The PDK used here is ASAP7 with modified .lib files: the timing, capacitance and power values were changed, while the .lef, .gds and wire RC files are unchanged. All results below are for the modified .lib, and differ from what the original PDK gives.

### src/rtl/dsp48a1_mac_sequencer.sv
// Job-level MAC controller driving one DSP48A1 slice: P = sum(A_i*B_i) over LEN beats.
// Optional abort feature: define SEQ_ABORT_EN to add the abort/aborted ports.
module dsp48a1_mac_sequencer #(
  parameter int unsigned WIDTH1  = 18,
  parameter int unsigned WIDTH2  = 48,
  parameter int unsigned LEN_W   = 16,
  parameter int unsigned DSP_LAT = 3
) (
  input  logic              clk,
  input  logic              rst,
  input  logic              start,
  input  logic [LEN_W-1:0]  len,
  input  logic              in_valid,
  output logic              in_ready,
  input  logic [WIDTH1-1:0] in_a,
  input  logic [WIDTH1-1:0] in_b,
  output logic [WIDTH1-1:0] dsp_a,
  output logic [WIDTH1-1:0] dsp_b,
  output logic [7:0]        dsp_opmode,
  output logic              dsp_ce,
  output logic              dsp_rstp,
  input  logic [WIDTH2-1:0] dsp_p,
  output logic [WIDTH2-1:0] res_data,
  output logic              res_valid,
`ifdef SEQ_ABORT_EN
  input  logic              abort,
  output logic              aborted,
`endif
  output logic              busy
);

  localparam logic [7:0] OpFirst = 8'b0000_0001;  // X=M, Z=0
  localparam logic [7:0] OpAcc   = 8'b0000_1001;  // X=M, Z=P
  localparam logic [7:0] OpHold  = 8'b0000_1000;  // X=0, Z=P

  typedef enum logic [1:0] {StIdle, StRun, StDrain, StZero} state_e;

  state_e              state_q, state_d;
  logic [LEN_W-1:0]    len_q, len_d;
  logic [LEN_W-1:0]    count_q, count_d;
  logic [WIDTH1-1:0]   dsp_a_q, dsp_a_d;
  logic [WIDTH1-1:0]   dsp_b_q, dsp_b_d;
  logic [7:0]          opmode_q, opmode_d;
  logic [WIDTH2-1:0]   res_data_q, res_data_d;
  logic                res_valid_q, res_valid_d;
  logic [DSP_LAT-1:0]  tag_vld_q, tag_vld_d;
  // Only stage 1 drives OPMODE, so the first-beat flag is kept for that stage alone.
  logic                tag_first_q, tag_first_d;
  logic                abort_hit;
  logic                xfer;

`ifdef SEQ_ABORT_EN
  logic aborted_q, aborted_d;
  assign abort_hit = abort & ((state_q == StRun) | (state_q == StDrain));
  assign aborted   = aborted_q;
`else
  assign abort_hit = 1'b0;
`endif

  // Abort wins over a transfer in the same cycle, so the source must not see ready.
  assign in_ready   = (state_q == StRun) & ~abort_hit;
  assign xfer       = in_valid & in_ready;
  assign dsp_a      = dsp_a_q;
  assign dsp_b      = dsp_b_q;
  assign dsp_opmode = opmode_q;
  assign dsp_ce     = 1'b1;
  assign dsp_rstp   = (state_q == StIdle) | (state_q == StZero);
  assign res_data   = res_data_q;
  assign res_valid  = res_valid_q;
  assign busy       = (state_q == StRun) | (state_q == StDrain);

  always_comb begin
    state_d     = state_q;
    len_d       = len_q;
    count_d     = count_q;
    dsp_a_d     = dsp_a_q;
    dsp_b_d     = dsp_b_q;
    res_data_d  = res_data_q;
    res_valid_d = 1'b0;
    tag_vld_d   = {tag_vld_q[DSP_LAT-2:0], xfer};
    tag_first_d = xfer & (count_q == '0);
`ifdef SEQ_ABORT_EN
    aborted_d   = 1'b0;
`endif

    if (tag_vld_q[0]) begin
      opmode_d = tag_first_q ? OpFirst : OpAcc;
    end else begin
      opmode_d = OpHold;
    end

    unique case (state_q)
      StIdle: begin
        if (start) begin
          if (len != '0) begin
            state_d = StRun;
            len_d   = len;
            count_d = '0;
          end else begin
            state_d = StZero;
          end
        end
      end
      StRun: begin
        if (xfer) begin
          dsp_a_d = in_a;
          dsp_b_d = in_b;
          count_d = count_q + LEN_W'(1);
          if (count_q == len_q - LEN_W'(1)) begin
            state_d = StDrain;
          end
        end
      end
      StDrain: begin
        // Empty tag pipe means the last product has already landed in P.
        if (tag_vld_q == '0) begin
          res_data_d  = dsp_p;
          res_valid_d = 1'b1;
          state_d     = StIdle;
        end
      end
      StZero: begin
        res_data_d  = '0;
        res_valid_d = 1'b1;
        state_d     = StIdle;
      end
      default: state_d = StIdle;
    endcase

    if (abort_hit) begin
      state_d     = StIdle;
      tag_vld_d   = '0;
      tag_first_d = 1'b0;
      res_data_d  = res_data_q;
      res_valid_d = 1'b0;
`ifdef SEQ_ABORT_EN
      aborted_d   = 1'b1;
`endif
    end
  end

  always_ff @(posedge clk or posedge rst) begin
    if (rst) begin
      state_q     <= StIdle;
      len_q       <= '0;
      count_q     <= '0;
      dsp_a_q     <= '0;
      dsp_b_q     <= '0;
      opmode_q    <= 8'h00;
      res_data_q  <= '0;
      res_valid_q <= 1'b0;
      tag_vld_q   <= '0;
      tag_first_q <= 1'b0;
    end else begin
      state_q     <= state_d;
      len_q       <= len_d;
      count_q     <= count_d;
      dsp_a_q     <= dsp_a_d;
      dsp_b_q     <= dsp_b_d;
      opmode_q    <= opmode_d;
      res_data_q  <= res_data_d;
      res_valid_q <= res_valid_d;
      tag_vld_q   <= tag_vld_d;
      tag_first_q <= tag_first_d;
    end
  end

`ifdef SEQ_ABORT_EN
  always_ff @(posedge clk or posedge rst) begin
    if (rst) begin
      aborted_q <= 1'b0;
    end else begin
      aborted_q <= aborted_d;
    end
  end
`endif

endmodule

### config.mk
export PLATFORM = asap7
export DESIGN_NAME = dsp48a1_mac_sequencer
export DESIGN_NICKNAME = d
export VERILOG_FILES = /design/src/rtl/dsp48a1_mac_sequencer.sv
export SDC_FILE = /design/constraint.sdc
export NUM_CORES = 1
export LEC_CHECK = 0
export BUFFER_PORTS_ARGS = -buffer_cell BUFx3_ASAP7_75t_R
export CAP_MARGIN = 20
export CELL_PAD_IN_SITES_DETAIL_PLACEMENT = 0
export CELL_PAD_IN_SITES_GLOBAL_PLACEMENT = 1
export CORE_UTILIZATION = 45
export CORNER = TC
export CTS_CLUSTER_DIAMETER = 25
export CTS_CLUSTER_SIZE = 25
export DETAILED_ROUTE_END_ITERATION = 10
export GPL_TIMING_DRIVEN = 0
export PLACE_DENSITY = 0.92
export RECOVER_POWER = 100
export REMOVE_ABC_BUFFERS = 1
export SYNTH_ARGS = -nofsm -noshare
export SYNTH_HDL_FRONTEND = slang
export SYNTH_SLANG_ARGS = --single-unit
export TC_NLDM_LIB_FILES = /design/modified/asap7sc7p5t_AO_RVT_TT_nldm_211120.lib /design/modified/asap7sc7p5t_INVBUF_RVT_TT_nldm_220122.lib /design/modified/asap7sc7p5t_OA_RVT_TT_nldm_211120.lib /design/modified/asap7sc7p5t_SIMPLE_RVT_TT_nldm_211120.lib /design/modified/asap7sc7p5t_SEQ_RVT_TT_nldm_220123.lib
export TNS_END_PERCENT = 1
### constraint.sdc
# times in ps, capacitances in fF
create_clock -name clk -period 660 [get_ports clk]
set_clock_uncertainty 15 [all_clocks]
set_input_delay 132 -clock clk [delete_from_list [all_inputs] [get_ports clk]]
set_output_delay 132 -clock clk [all_outputs]
set_load 2 [all_outputs]
### asap7_excerpts/config.mk
# Excerpt of asap7/config.mk
# The design's config.mk overrides what is set with ?=.
export DONT_USE_CELLS          = *x1p*_ASAP7* *xp*_ASAP7*
export DONT_USE_CELLS          += SDF* ICG*
export IO_PLACER_H             ?= M4
export IO_PLACER_V             ?= M5
export MIN_ROUTING_LAYER       ?= M2
export MIN_CLK_ROUTING_LAYER   ?= M4
export MAX_ROUTING_LAYER       ?= M7
### asap7_excerpts/tech.lef
# Excerpt of asap7/lef/asap7_tech_1x_201209.lef
LAYER M1
  TYPE ROUTING ;
  DIRECTION VERTICAL ;
  PITCH 0.036 ;
  WIDTH 0.018 ;
END M1
LAYER M2
  TYPE ROUTING ;
  DIRECTION HORIZONTAL ;
  WIDTH 0.018 ;
  PITCH 0.045 0.036 ;
END M2
LAYER M3
  TYPE ROUTING ;
  DIRECTION VERTICAL ;
  PITCH 0.036 ;
  WIDTH 0.018 ;
END M3
LAYER M4
  TYPE ROUTING ;
  DIRECTION HORIZONTAL ;
  PITCH 0.048 ;
  WIDTH 0.024 ;
END M4
LAYER M5
  TYPE ROUTING ;
  DIRECTION VERTICAL ;
  PITCH 0.048 ;
  WIDTH 0.024 ;
END M5
LAYER M6
  TYPE ROUTING ;
  DIRECTION HORIZONTAL ;
  PITCH 0.064 ;
  WIDTH 0.032 ;
END M6
LAYER M7
  TYPE ROUTING ;
  DIRECTION VERTICAL ;
  PITCH 0.064 ;
  WIDTH 0.032 ;
  TYPE ROUTING ;
  DIRECTION VERTICAL ;
END M7
# Excerpt of asap7/lef/asap7sc7p5t_28_R_1x_220121a.lef
SITE asap7sc7p5t
  CLASS CORE ;
  SIZE 0.054 BY 0.270 ;
END asap7sc7p5t
### asap7_excerpts/setRC.tcl
# Excerpt of asap7/setRC.tcl
# kohm/um and fF/um, for estimates until the routed wires are extracted.
set_layer_rc -layer M2 -resistance 4.62311E-02 -capacitance 1.84542E-01
set_layer_rc -layer M3 -resistance 3.63251E-02 -capacitance 1.53955E-01
set_layer_rc -layer M4 -resistance 2.03083E-02 -capacitance 1.89434E-01
set_layer_rc -layer M5 -resistance 1.93005E-02 -capacitance 1.71593E-01
set_layer_rc -layer M6 -resistance 1.18619E-02 -capacitance 1.76146E-01
set_layer_rc -layer M7 -resistance 1.25311E-02 -capacitance 1.47030E-01
set_wire_rc -signal -resistance 3.23151E-02 -capacitance 1.73323E-01
set_wire_rc -clock -resistance 5.13971E-02 -capacitance 1.44549E-01
### asap7_excerpts/modified/cells.lib
/* modified .lib: these are not the original PDK's values */
/* Excerpt of the modified library that the flow read. Cells: for some kinds of gate, the type with
   the most total area after synthesis of run 1. Some cells of the worst setup path after layout of
   run 1 are included. Delay tables are given for some arcs of that path, cut to the rows and
   columns near its slews and loads. The other tables are samples, cut to their first index points.
   Units and nominal conditions, the same in each file, are given once. Everything else is left out.
   */
/* /design/modified/asap7sc7p5t_AO_RVT_TT_nldm_211120.lib (modified) */
library (asap7sc7p5t_AO_RVT_TT_nldm_211120) {
  delay_model : table_lookup;
  capacitive_load_unit (1,ff);
  leakage_power_unit : "1pW";
  time_unit : "1ps";
  voltage_unit : "1V";
  nom_voltage : 0.7;
  lu_table_template (delay_template_7x7_x1) {
    variable_1 : input_net_transition;
    variable_2 : total_output_net_capacitance;
  }
  power_lut_template (power_template_7x7_x1) {
    variable_1 : input_transition_time;
    variable_2 : total_output_net_capacitance;
  }
  cell (AO22x1_ASAP7_75t_R) {
    area : 0.13122;
    leakage_power () {
      value : 175.48;
    }
    pin (Y) {
      direction : output;
      function : "(A1 * A2) + (B1 * B2)";
      timing () {
        related_pin : "A1";
        timing_sense : positive_unate;
        timing_type : combinational;
        cell_rise (delay_template_7x7_x1) {
          index_1 ("5, 10, 20");
          index_2 ("0.72, 1.44");
          values ( \
            "24.4553, 28.6315", \
            "25.833, 30.0061", \
            "28.5191, 32.6827" \
          );
        }
      }
      internal_power () {
        related_pin : "B2";
        when : "(!A1 * !A2 * B1)";
        rise_power (power_template_7x7_x1) {
          index_1 ("5, 10, 20");
          index_2 ("0.72, 1.44, 2.88");
          values ( \
            "0.115161, 0.119881, 0.124348", \
            "0.112021, 0.116259, 0.120826", \
            "0.106714, 0.109503, 0.113745" \
          );
        }
      }
    }
    pin (A1) {
      direction : input;
      capacitance : 0.358355;
    }
    pin (A2) {
      direction : input;
      capacitance : 0.392233;
    }
    pin (B1) {
      direction : input;
      capacitance : 0.381055;
    }
    pin (B2) {
      direction : input;
      capacitance : 0.406504;
    }
  }
}
/* /design/modified/asap7sc7p5t_INVBUF_RVT_TT_nldm_220122.lib (modified) */
library (asap7sc7p5t_INVBUF_RVT_TT_nldm_211120) {
  lu_table_template (delay_template_7x7_x1) {
    variable_1 : input_net_transition;
    variable_2 : total_output_net_capacitance;
  }
  cell (BUFx2_ASAP7_75t_R) {
    area : 0.0729;
    leakage_power () {
      value : 260.574;
    }
    pin (Y) {
      direction : output;
      function : "A";
      timing () {
        related_pin : "A";
        timing_sense : positive_unate;
        timing_type : combinational;
        cell_rise (delay_template_7x7_x1) {
          index_1 ("80, 160, 320");
          index_2 ("1.44, 2.88, 5.76");
          values ( \
            "53.1628, 58.5018, 67.8148", \
            "67.868, 73.6741, 83.1396", \
            "86.46, 93.1862, 103.358" \
          );
        }
      }
    }
    pin (A) {
      direction : input;
      capacitance : 0.352624;
    }
  }
  cell (INVx1_ASAP7_75t_R) {
    area : 0.04374;
    leakage_power () {
      value : 127.385;
    }
    pin (Y) {
      direction : output;
      function : "!A";
      timing () {
        related_pin : "A";
        timing_sense : negative_unate;
        timing_type : combinational;
        cell_rise (delay_template_7x7_x1) {
          index_1 ("40, 80");
          index_2 ("0.72, 1.44");
          values ( \
            "20.8676, 27.5291", \
            "28.0415, 37.404" \
          );
        }
      }
    }
    pin (A) {
      direction : input;
      capacitance : 0.440149;
    }
  }
}
/* /design/modified/asap7sc7p5t_OA_RVT_TT_nldm_211120.lib (modified) */
library (asap7sc7p5t_OA_RVT_TT_nldm_211120) {
  lu_table_template (delay_template_7x7_x1) {
    variable_1 : input_net_transition;
    variable_2 : total_output_net_capacitance;
  }
  power_lut_template (power_template_7x7_x1) {
    variable_1 : input_transition_time;
    variable_2 : total_output_net_capacitance;
  }
  cell (OA21x2_ASAP7_75t_R) {
    area : 0.10206;
    leakage_power () {
      value : 330.749;
    }
    pin (Y) {
      direction : output;
      function : "(A1 * B) + (A2 * B)";
      timing () {
        related_pin : "A1";
        timing_sense : positive_unate;
        timing_type : combinational;
        cell_rise (delay_template_7x7_x1) {
          index_1 ("5, 10, 20");
          index_2 ("1.44, 2.88, 5.76");
          values ( \
            "25.6626, 30.1495, 37.9372", \
            "27.513, 31.9968, 39.7749", \
            "31.5404, 35.9562, 43.748" \
          );
        }
      }
      internal_power () {
        related_pin : "B";
        when : "(!A1 * A2)";
        rise_power (power_template_7x7_x1) {
          index_1 ("5, 10, 20");
          index_2 ("1.44, 2.88, 5.76");
          values ( \
            "0.140738, 0.147539, 0.15444", \
            "0.137738, 0.144334, 0.151411", \
            "0.134347, 0.137401, 0.145087" \
          );
        }
      }
    }
    pin (A1) {
      direction : input;
      capacitance : 0.504762;
    }
    pin (A2) {
      direction : input;
      capacitance : 0.532251;
    }
    pin (B) {
      direction : input;
      capacitance : 0.521115;
    }
  }
}
/* /design/modified/asap7sc7p5t_SIMPLE_RVT_TT_nldm_211120.lib (modified) */
library (asap7sc7p5t_SIMPLE_RVT_TT_nldm_211120) {
  lu_table_template (delay_template_7x7_x1) {
    variable_1 : input_net_transition;
    variable_2 : total_output_net_capacitance;
  }
  cell (AND2x2_ASAP7_75t_R) {
    area : 0.08748;
    pin (Y) {
      direction : output;
      function : "(A * B)";
      timing () {
        related_pin : "A";
        timing_sense : positive_unate;
        timing_type : combinational;
        cell_rise (delay_template_7x7_x1) {
          index_1 ("10, 20, 40");
          index_2 ("23.04, 46.08");
          values ( \
            "73.9532, 125.552", \
            "76.5757, 128.183", \
            "81.1296, 132.735" \
          );
        }
      }
    }
    pin (A) {
      direction : input;
      capacitance : 0.381828;
    }
    pin (B) {
      direction : input;
      capacitance : 0.415794;
    }
  }
  cell (AND3x1_ASAP7_75t_R) {
    area : 0.08748;
    leakage_power () {
      value : 146.102;
    }
    pin (Y) {
      direction : output;
      function : "(A * B * C)";
    }
    pin (A) {
      direction : input;
      capacitance : 0.465906;
    }
    pin (B) {
      direction : input;
      capacitance : 0.436882;
    }
    pin (C) {
      direction : input;
      capacitance : 0.436309;
    }
  }
  cell (MAJx2_ASAP7_75t_R) {
    area : 0.13122;
    leakage_power () {
      value : 251.7;
    }
    pin (Y) {
      direction : output;
      function : "(A * B) + (A * C) + (B * C)";
      timing () {
        related_pin : "A";
        timing_sense : positive_unate;
        timing_type : combinational;
        cell_rise (delay_template_7x7_x1) {
          index_1 ("5, 10");
          index_2 ("1.44, 2.88");
          values ( \
            "31.4014, 36.9734", \
            "33.5389, 39.0999" \
          );
        }
      }
    }
    pin (A) {
      direction : input;
      capacitance : 0.567737;
    }
    pin (B) {
      direction : input;
      capacitance : 1.07132;
    }
    pin (C) {
      direction : input;
      capacitance : 0.91106;
    }
  }
  cell (NAND2x1_ASAP7_75t_R) {
    area : 0.08748;
    leakage_power () {
      value : 114.957;
    }
    pin (Y) {
      direction : output;
      function : "(!A) + (!B)";
      timing () {
        related_pin : "A";
        timing_sense : negative_unate;
        timing_type : combinational;
        cell_rise (delay_template_7x7_x1) {
          index_1 ("5, 10, 20");
          index_2 ("0.72, 1.44, 2.88");
          values ( \
            "13.2827, 17.0769, 24.4772", \
            "15.4784, 19.3971, 26.7727", \
            "20.1609, 24.0058, 31.4728" \
          );
        }
      }
    }
    pin (A) {
      direction : input;
      capacitance : 0.821852;
    }
    pin (B) {
      direction : input;
      capacitance : 0.821975;
    }
  }
  cell (NOR2x1_ASAP7_75t_R) {
    area : 0.08748;
    leakage_power () {
      value : 201.874;
    }
    pin (Y) {
      direction : output;
      function : "(!A * !B)";
      timing () {
        related_pin : "A";
        timing_sense : negative_unate;
        timing_type : combinational;
        cell_rise (delay_template_7x7_x1) {
          index_1 ("5, 10");
          index_2 ("0.72, 1.44");
          values ( \
            "8.64141, 11.2537", \
            "10.0414, 12.6743" \
          );
        }
      }
    }
    pin (A) {
      direction : input;
      capacitance : 0.670911;
    }
    pin (B) {
      direction : input;
      capacitance : 0.681511;
    }
  }
  cell (OR3x1_ASAP7_75t_R) {
    area : 0.08748;
    leakage_power () {
      value : 247.954;
    }
    pin (Y) {
      direction : output;
      function : "(A) + (B) + (C)";
      timing () {
        related_pin : "A";
        timing_sense : positive_unate;
        timing_type : combinational;
        cell_rise (delay_template_7x7_x1) {
          index_1 ("5, 10, 20");
          index_2 ("0.72, 1.44, 2.88");
          values ( \
            "15.3004, 18.8197, 25.5078", \
            "17.2275, 20.7401, 27.4388", \
            "20.5337, 24.0549, 30.7609" \
          );
        }
      }
    }
    pin (A) {
      direction : input;
      capacitance : 0.591509;
    }
    pin (B) {
      direction : input;
      capacitance : 0.553062;
    }
    pin (C) {
      direction : input;
      capacitance : 0.553348;
    }
  }
  cell (TIEHIx1_ASAP7_75t_R) {
    area : 0.04374;
    leakage_power () {
      value : 1.61337;
    }
    pin (H) {
      direction : output;
      function : "1";
    }
  }
  cell (XNOR2x2_ASAP7_75t_R) {
    area : 0.16038;
    leakage_power () {
      value : 487.266;
    }
    pin (Y) {
      direction : output;
      function : "(A * B) + (!A * !B)";
      timing () {
        related_pin : "A";
        timing_sense : positive_unate;
        timing_type : combinational;
        when : "B";
        cell_rise (delay_template_7x7_x1) {
          index_1 ("5, 10");
          index_2 ("1.44, 2.88");
          values ( \
            "22.5675, 26.3761", \
            "23.7574, 27.5655" \
          );
        }
      }
    }
    pin (A) {
      direction : input;
      capacitance : 0.671132;
    }
    pin (B) {
      direction : input;
      capacitance : 0.64884;
    }
  }
}
/* /design/modified/asap7sc7p5t_SEQ_RVT_TT_nldm_220123.lib (modified) */
library (asap7sc7p5t_SEQ_RVT_TT_nldm_220123) {
  lu_table_template (delay_template_7x7) {
    variable_1 : input_net_transition;
    variable_2 : total_output_net_capacitance;
  }
  power_lut_template (passive_power_template_7x1) {
    variable_1 : input_transition_time;
  }
  cell (DFFASRHQNx1_ASAP7_75t_R) {
    area : 0.37908;
    leakage_power () {
      value : 519.399;
    }
    pin (QN) {
      direction : output;
      function : "IQN";
      timing () {
        related_pin : "CLK";
        timing_sense : non_unate;
        timing_type : rising_edge;
        cell_fall (delay_template_7x7) {
          index_1 ("10, 20, 40");
          index_2 ("5.76, 11.52, 23.04");
          values ( \
            "86.4932, 109.194, 149.905", \
            "90.0246, 112.727, 153.44", \
            "95.9799, 118.698, 159.38" \
          );
        }
      }
    }
    pin (CLK) {
      direction : input;
      capacitance : 0.351803;
      internal_power () {
        when : "(!D * !RESETN * !SETN * !QN)";
        rise_power (passive_power_template_7x1) {
          index_1 ("5, 10, 20");
          values ( \
            "0.336438, 0.332776, 0.326627" \
          );
        }
      }
    }
    pin (D) {
      direction : input;
      capacitance : 0.426876;
    }
    pin (RESETN) {
      direction : input;
      capacitance : 0.56224;
    }
    pin (SETN) {
      direction : input;
      capacitance : 0.820382;
    }
    ff (IQN,IQNN) {
      clear : "!SETN";
      clocked_on : "CLK";
      next_state : "!D";
      preset : "!RESETN";
    }
  }
}
# results with the modified .lib
-- After elaboration in Yosys (flattened, before gate mapping)
Index checks and enable logic that the tools add are counted.
- register bits: 131
- output and inout port bits: 97
- add/sub/neg operators: 2
- eq/ne operators: 10
- mux-type cells: 16
- bitwise logic cells: 4
- reduce and logical (&&, ||, !) cells: 11
- operators with widths (cell ; count):
    48-bit one-hot mux with 2 select lines ; 1
    16-bit 2-to-1 mux ; 3
    48-bit 2-to-1 mux ; 1
    16-bit one-hot mux with 2 select lines ; 1
    16-bit by 1-bit adder with 16-bit output, second input constant ; 1
    16-bit == test ; 1
    16-bit zero test ; 1
    16-bit nonzero test ; 1
    16-bit by 1-bit subtractor with 16-bit output, second input constant ; 1
    2-bit 2-to-1 mux ; 5
    4-bit 2-to-1 mux ; 2
    2-bit by 1-bit inequality test with 1-bit output, second input constant ; 4
    2-bit one-hot mux with 4 select lines ; 1
    4-bit AND reduction ; 2
    2-bit == test, second input constant ; 2
    2-bit inequality test, second input constant ; 2
    2-bit AND reduction ; 2
    2-bit nonzero test ; 2
    3-bit zero test ; 1
    3-bit AND reduction ; 1
    1-bit AND ; 2
    2-bit by 1-bit == test with 1-bit output, second input constant ; 1
    2-bit zero test ; 1
    1-bit bitwise OR ; 2
    other kinds (2) ; 2

-- Longest topological paths before layout
Gate-level depths: netlist of run 1.
- word-level depth: 5
- gate-level depth with buffers: 11

-- Worst setup path before layout of run 1
Ideal clock, no wire load.
- path kind: input-to-reg
- from: input port len[15]
- to: register len_q[10]
- arrival time: 436.4 ps
- slack: 199.4 ps
- cell stages on the path: 8
- buffers on the path: 2
- cells stage by stage: OR4x1 > OR5x1 > OR2x2 > BUFx2 > NAND2x1 > BUFx2 > NAND2x1 > OA21x2
- cells in the longest elaborated chain, start to end: 2
- RTL lines (what ; RTL line ; RTL):
    from (decl) ; 12 ; input logic [LEN_W-1:0] len,
    16-bit nonzero test ; 95 ; if (len != '0) begin
    3-bit AND reduction (no line) ; n/a ;
    to (signal assigned) ; 156 ; len_q <= len_d;
    to (decl) ; 39 ; logic [LEN_W-1:0] len_q, len_d;
No other way between the ends.
A chain may end at the register's enable or synchronous reset.

-- Final worst setup path of run 1
- from: register state_q[0]
- to: output port in_ready
- cells in the longest elaborated chain, start to end: 1
- RTL lines (what ; RTL line ; RTL):
    from (decl) ; 38 ; state_e state_q, state_d;
    from (signal assigned) ; 144 ; state_q <= StIdle;
    from (signal assigned) ; 155 ; state_q <= state_d;
    2-bit by 1-bit == test with 1-bit output ; 61 ; assign in_ready = (state_q == StRun) & ~abort_hit;
    to (decl) ; 14 ; output logic in_ready,
No other way between the ends.

-- The excerpt's cells in the synthesized netlist of run 1
- cells by type (cell ; count ; total area (µm²)):
    DFFASRHQNx1 ; 124 ; 47.006
    AO22x1 ; 48 ; 6.299
    OA21x2 ; 56 ; 5.715
    INVx1 ; 110 ; 4.811
    BUFx2 ; 45 ; 3.280
    XNOR2x2 ; 15 ; 2.406
    AND3x1 ; 23 ; 2.012
    NAND2x1 ; 18 ; 1.575
    AND2x2 ; 14 ; 1.225
    OR3x1 ; 11 ; 0.962
    NOR2x1 ; 8 ; 0.700
    MAJx2 ; 1 ; 0.131
    TIEHIx1 ; 1 ; 0.044
    types not in the excerpt (19) ; 115 ; 12.364
    total ; 589 ; 88.530

-- Cell delays on the worst setup path of the routed design of run 1
With extracted wires. A load is pins plus wire; the timer also models wire resistance, so a delay can differ from the table's value at that load.
- path kind: reg-to-output
- launch clock arrival: 114.5 ps
- arcs (cell ; timing arc ; edge in and out ; input wire delay (ps) ; slew at the input (ps) ; fanout ; load (fF) ; arc delay (ps)):
    DFFASRHQNx1 ; CLK to QN ; rise to fall ; 0.0 ; 19.9 ; 9 ; 6.36 ; 92.0
    INVx1 ; A to Y ; fall to rise ; 0.8 ; 65.3 ; 3 ; 1.42 ; 33.6
    AND2x2 ; A to Y ; rise to rise ; 0.1 ; 38.4 ; 39 ; 29.33 ; 87.1
    BUFx2 ; A to Y ; rise to rise ; 11.0 ; 167.7 ; 1 ; 2.25 ; 72.0
- arrival time: 411.1 ps
- required time: 513.0 ps
- slack: 101.9 ps

# results with the modified .lib
==> qor.yml, run 1 <==
run_status:
  status: "complete, but fails checks"
  violations: "slew limit"
timing:
  hold_viol: 0
  max_slew_margin: -0.0127
  drv_slew: 39
  max_slew.worst_pin.slew_ps: 324
  fmax_mhz: 1790
  fin_crit_ps: 558
  final.setup.tns_ps: 0
  setup_viol: 0
  final.period_utilization: 0.846
  rsz0062_at_grt: "no"
yosys:
  postSynthAreaPerCell_um2: 0.150
  synthCells: 589
  synthTopCellsByArea: "DFFASRHQNx1 53%, AO22x1 7.1%, OA21x2 6.5%"
  synth_seq_area_share: 0.531
  synth_top_area_share: 0.531
  syn_area_um2: 88.5
  post-synth-top-area-cell: "DFFASRHQNx1"
  ys_ff_latch: 124
  yosys_warnings: 1
  synthMostInstantiatedCell: "DFFASRHQNx1"
  ys.flop_type: "DFFASRHQNx1"
  synth_cell_types: 32
  synth-async-reset-ratio: 1.00
  yosys-top-cells-count: "124 x DFFASRHQNx1, 110 x INVx1, 56 x OA21x2, 48 x AO22x1, 47 x AO21x1"
cells_and_area:
  layout-drive-gt1-share: 0.372
  stdcell_area_um2: 115
  fin_nets: 991
  instances_no_fill: 1002
  final_util: 0.598
  layout-area-overhead-vs-synth_pct: 30.0
  antennaDiodeCount: 0
setup_path:
  reg2reg_slack_ps: 148
  crit_fanout: 39
  r2r_start: "state_q[0]"
  crit_type: "flop to output port"
  rr_worst_depth: 5
  cp_cell_sequence: "INVx1 -> AND2x2 -> BUFx2"
  cp_num_cells: 3
  cp_slowest_cell: "DFFASRHQNx1"
  r2r_end: "dsp_a[4]"
  end_kind: "output port"
  start_kind: "flop"
  crit_arrival_ps: 411
  required_ps: 513
  crit_buf_inv: 2
  crit_family: "buffers and inverters"
  cpPeakStageDelay_ps: 92
min_path:
  min_path_type: "input port to flop"
  hp-start: "dsp_p[43]"
  hold_end: "res_data[43]"
  worstHoldPathCells: 2
placement:
  hpwl_um: 1450
  io_buffers: 193
  gp_congestion: 0.572
  place_inst: 968
  placed_area_um2: 111
global_route:
  use_m3: 0.159
  use_m4: 0.0348
  grt_overflow: 0
  grtUsagem2: 0.232
  grt_pass1_wl_um: 3070
  grt_busiest_layer: "M2"
  gr-usage-all-layers: 0.0929
  grt_start_max_net_pins: 51
  first_global_vias: 5787
floorplan:
  num_rows: 51
  die_w_um: 16.0
  fp.dieH_um: 16.0
  dieArea_um2: 257
  ios: 201
  start_util: 0.460
  core_um2: 193
clock_tree:
  clk_latency_ps: 118
  h-tree-depth: 4
  clkSlewWorstSetupHoldPaths_ps: 22
  cts_buffers: 17
  ctsLongestPathBuffers: 2
  cts_setup_buffers: 0
  cts_hold_buffers: 0
  clk_root_buffer_cell: "BUFx4"
  cts_sinks: 124
  cts_tree: "built"
  cts_resized: 0
drt:
  via_count: 6493
  dr.pass1.iters: 3
  detail_route.wl_per_cell_um: 1.96
  ant_nets: 0
  viasPerCell: 6.48
  routed_wl_um: 1970
  drc: 0
  first_iter_violations: 157
run:
  drv_cap: 0
pwr:
  powerDensity_nw_per_um2: 8930
  ir_drop_uv: 2000
  finalPower_mw: 1.03
  p_leak_nw: 148
==> report_power, final <==
part	leakage [nW]	switching, mW	internal, mW	total, mW
combinational	95.4	0.202	0.210	0.412
sequential	37.5	0.0388	0.387	0.426
clock	15.6	0.0810	0.109	0.190
==> cells in the final DEF (no fill, tap or decap), types with 2 or more instances in the layout <==
| cell type | count |
|---|---|
| TIEHIx1 | 125 |
| DFFASRHQNx1 | 124 |
| INVx1 | 110 |
| BUFx2 | 101 |
| BUFx3 | 101 |
| OA21x2 | 56 |
| AO22x1 | 48 |
| AO21x1 | 47 |
| AND3x1 | 23 |
| NAND2x1 | 18 |
| BUFx10 | 16 |
| XNOR2x2 | 15 |
| AND2x2 | 14 |
| OR3x1 | 11 |
| OR4x1 | 9 |
| OR5x1 | 8 |
| XOR2x2 | 8 |
| NOR2x1 | 8 |
| OAI21x1 | 8 |
| AND5x1 | 6 |
| TIELOx1 | 6 |
| AOI21x1 | 5 |
| INVx6 | 5 |
| AND4x1 | 4 |
| NOR3x1 | 3 |
| INVx4 | 3 |
| OR2x2 | 2 |
| OA211x2 | 2 |
| AND4x2 | 2 |
| CKINVDCx5p33 | 2 |
| BUFx16f | 2 |
==> through the flow <==
| step | setup WS (ps) | hold WS (ps) |
|---|---|---|
| 2_1_floorplan | 142 | 48.1 |
| 3_3_place_gp | 35.1 | 50.4 |
| 3_5_place_dp | 130 | 50.7 |
| 4_1_cts | 108 | 21.3 |
| 5_1_grt | 80.8 | 15.6 |
| 6_report | 102 | 25.3 |
==> worst max-delay path by stage <==
| stage | from | to |
|---|---|---|
| floorplan | len[15] | len_q[0] |
| global placement | rst | res_data[39] |
| detailed placement | state_q[0] | state_q[0] |
| CTS | state_q[0] | in_ready |
| global route | state_q[0] | in_ready |
| finish | state_q[0] | in_ready |
==> logic make-up after synthesis <==
family,after synthesis,share of synthesized area
AOI/OAI and AO/OA,167,0.204
xor gates and xnor gates,23,0.0417
adders and majority gates,1,0.00148
buffers and inverters,162,0.101
DFF,124,0.531
other,2,0.000988
and+or+nand+nor,110,0.120
==> final cells by class <==
cell class	count	area, µm²
Tie cell	131	5.73
Tap cell	102	2.97
Multi-Input combinational cell	301	32.5
Inverter	110	4.81
Clock buffer	20	4.08
Fill cell	1060	77.5
Sequential cell	124	47.0
Clock inverter	12	1.66
Timing Repair Buffer	202	16.4
==> per-layer routing <==
| metal | vias to the layer above | wire (µm) |
|---|---|---|
| M6 | 0 | 0 |
| M5 | 0 | 112 |
| M4 | 119 | 204 |
| M1 | 2410 | - |
| M7 | - | 0 |
| M3 | 444 | 869 |
| M2 | 3520 | 779 |
==> flip-flops by register name, indices dropped and copies added, names as in the netlist <==
register,flops
dsp_b,18
tag_vld_q,3
res_valid,1
dsp_a,18
res_data,48
count_q,16
len_q,16
dsp_opmode,1
tag_first_q,1
state_q,2
No activity file was read; power rests on OpenSTA's default activity.
==> inputs of run 2 (changes only) <==
- ABC_AREA: default -> 1
- CORE_UTILIZATION: 45 -> 43
- PLACE_DENSITY: 0.92 -> 0.88
- clock period: 660 -> 550 ps (I/O delays scaled with it)
# results with the modified .lib
==> qor.yml, run 2 <==
run:
  drv_cap: 0
clock_tree:
  clk_root_buffer_cell: "BUFx4"
  cts_sinks: 124
  h-tree-depth: 4
  clkSlewWorstSetupHoldPaths_ps: 21
  cts_tree: "built"
  cts_buffers: 17
  ctsLongestPathBuffers: 2
  cts_setup_buffers: 0
  clk_latency_ps: 114
run_status:
  status: "complete, no violations"
floorplan:
  die_w_um: 17.2
  dieArea_um2: 295
  ios: 201
  start_util: 0.440
  num_rows: 55
  fp.dieH_um: 17.2
  core_um2: 225
placement:
  io_buffers: 193
  gp_congestion: 0.535
  hpwl_um: 1550
timing:
  rsz0062_at_grt: "no"
  drv_slew: 0
  final.period_utilization: 0.926
  max_slew_margin: 0.148
  max_slew.worst_pin.slew_ps: 273
  holdWs_ps: 7.32
  setup_viol: 0
  fin_crit_ps: 509
  hold_viol: 0
  fmax_mhz: 1960
yosys:
  post-synth-top-area-cell: "DFFASRHQNx1"
  synth_cell_types: 34
  synthTopCellsByArea: "DFFASRHQNx1 48%, NOR2x1 12%, INVx1 8.0%"
  synth-async-reset-ratio: 1.00
  synth_xor_area_frac: 0.0231
  synthMostInstantiatedCell: "INVx1"
  yosys-top-cells-count: "181 x INVx1, 133 x NOR2x1, 124 x DFFASRHQNx1, 46 x AOI22x1, 45 x AO21x1"
  synthCells: 719
  postSynthAreaPerCell_um2: 0.138
  ys_ff_latch: 124
  ys.flop_type: "DFFASRHQNx1"
  synthAdderAreaFrac: 0
  syn_area_um2: 98.9
  synth_seq_area_share: 0.475
  synth_top_area_share: 0.475
  yosys_warnings: 1
  synth_compound_area_frac: 0.154
  yosys.area_share.simple: 0.213
  synth_comb_area_leader: "simple AND/OR/NAND/NOR gates"
drt:
  detail_route.wl_per_cell_um: 1.68
  routed_wl_um: 2040
  drc: 0
  via_count: 6947
  ant_nets: 0
  first_iter_violations: 78
  dr.pass1.iters: 3
  viasPerCell: 5.75
global_route:
  grt_start_max_net_pins: 76
  gr-usage-all-layers: 0.0840
  grt_overflow: 0
  first_global_vias: 6280
  grt_pass1_wl_um: 3180
pwr:
  finalPower_mw: 1.33
  p_leak_nw: 179
  powerDensity_nw_per_um2: 10200
  ir_drop_uv: 2730
min_path:
  min_path_type: "input port to flop"
cells_and_area:
  mostFrequentLayoutCell: "INVx1"
  layout-area-overhead-vs-synth_pct: 31.6
  final.fill_count: 1259
  final_cell_mix: "183 x INVx1, 151 x BUFx2, 134 x NOR2x1, 125 x TIEHIx1, 124 x DFFASRHQNx1"
  largest_reg_flops: 48
  layout-drive-gt1-share: 0.303
  antennaDiodeCount: 0
  fin_nets: 1190
setup_path:
  start_kind: "flop"
  end_kind: "output port"
  crit_arrival_ps: 384
  crit_buf_inv: 4
  cp_cell_sequence: "INVx2 -> NOR2x1 -> INVx3 -> AND2x2 -> INVx1 -> BUFx3"
  crit_family: "buffers and inverters"
  crit_type: "flop to output port"
  required_ps: 425
  cpPeakStageDelay_ps: 82
  crit_fanout: 13
  cp_slowest_cell: "DFFASRHQNx1"
## run 2: where the power goes
part	total (mW)	switching (mW)	internal, mW
clock network	0.232	0.0945	0.138
registers	0.496	0.0528	0.443
logic	0.601	0.334	0.267
## run 2: stage by stage
stage	TNS [ps]	util	instances	area [µm²]	worst slack (ps)
finish	0	0.580	1208	130	40.9
CTS	0	0.571	1150	128	18.1
global route	0	0.580	1208	130	16.0
global placement	-7049	0.534	1110	120	-60.1
floorplan	0	-	807	99.9	88.7
detailed placement	0	0.546	1118	123	80.9
## run 2: what timing repair did
item / in CTS / in global routing
gates cloned: 0 / 0
hold endpoints to repair: 20 / 56
pin swaps: 0 / 0
gates resized for setup: 1 / 1
endpoints found under the setup margin: 1 / 1
hold buffers: 1 / 56
## run 2: final timing paths
check,start,to,slack [ps],cells after the start
worst max-delay path,state_q[1],busy,41,6
worst min-delay path,dsp_p[13],res_data[13],7,3
worst max register to register,state_q[1],dsp_b[0],63,6
worst min register to register,tag_vld_q[1],tag_vld_q[2],37,1
max in group asynchronous,rst,res_data[15],73,5
min in group asynchronous,rst,dsp_b[1],60,3
## run 2: worst reg2reg max path, delay by kind of cell (launching register included)
family / cells / stage delay (ps)
compound gates: 1 / 39
simple gates: 2 / 107
flops: 1 / 80
buf+inv: 3 / 227
## run 2: metal layers
metal | track usage | wire, µm | vias to the layer above
M1 | - | - | 2766
M2 | 0.191 | 763 | 3661
M3 | 0.152 | 938 | 393
M4 | 0.0340 | 214 | 125
M5 | 0.0391 | 118 | 2
M6 | 0 | 0 | 0
M7 | 0 | 0 | -
## run 2: cell type report
class                   count  area, µm²  share of cell area
clock buffers              21       4.40              0.0338
clock inverters            10       1.20             0.00919
inverters                 190       8.47              0.0651
multi-input cells         362       38.5               0.296
flip-flops and latches    124       47.0               0.361
well taps                 110       3.21              0.0246
tie cells                 131       5.73              0.0440
repair buffers            260       21.7               0.166
## run 2: cell families (layout without fill, tap and decap cells)
family | after synthesis | after routing
AOI/OAI and AO/OA | 132 | 132
xor gates and xnor gates | 14 | 14
buffers and inverters | 231 | 481
DFF | 124 | 124
other | 2 | 131
and+or+nand+nor | 216 | 216
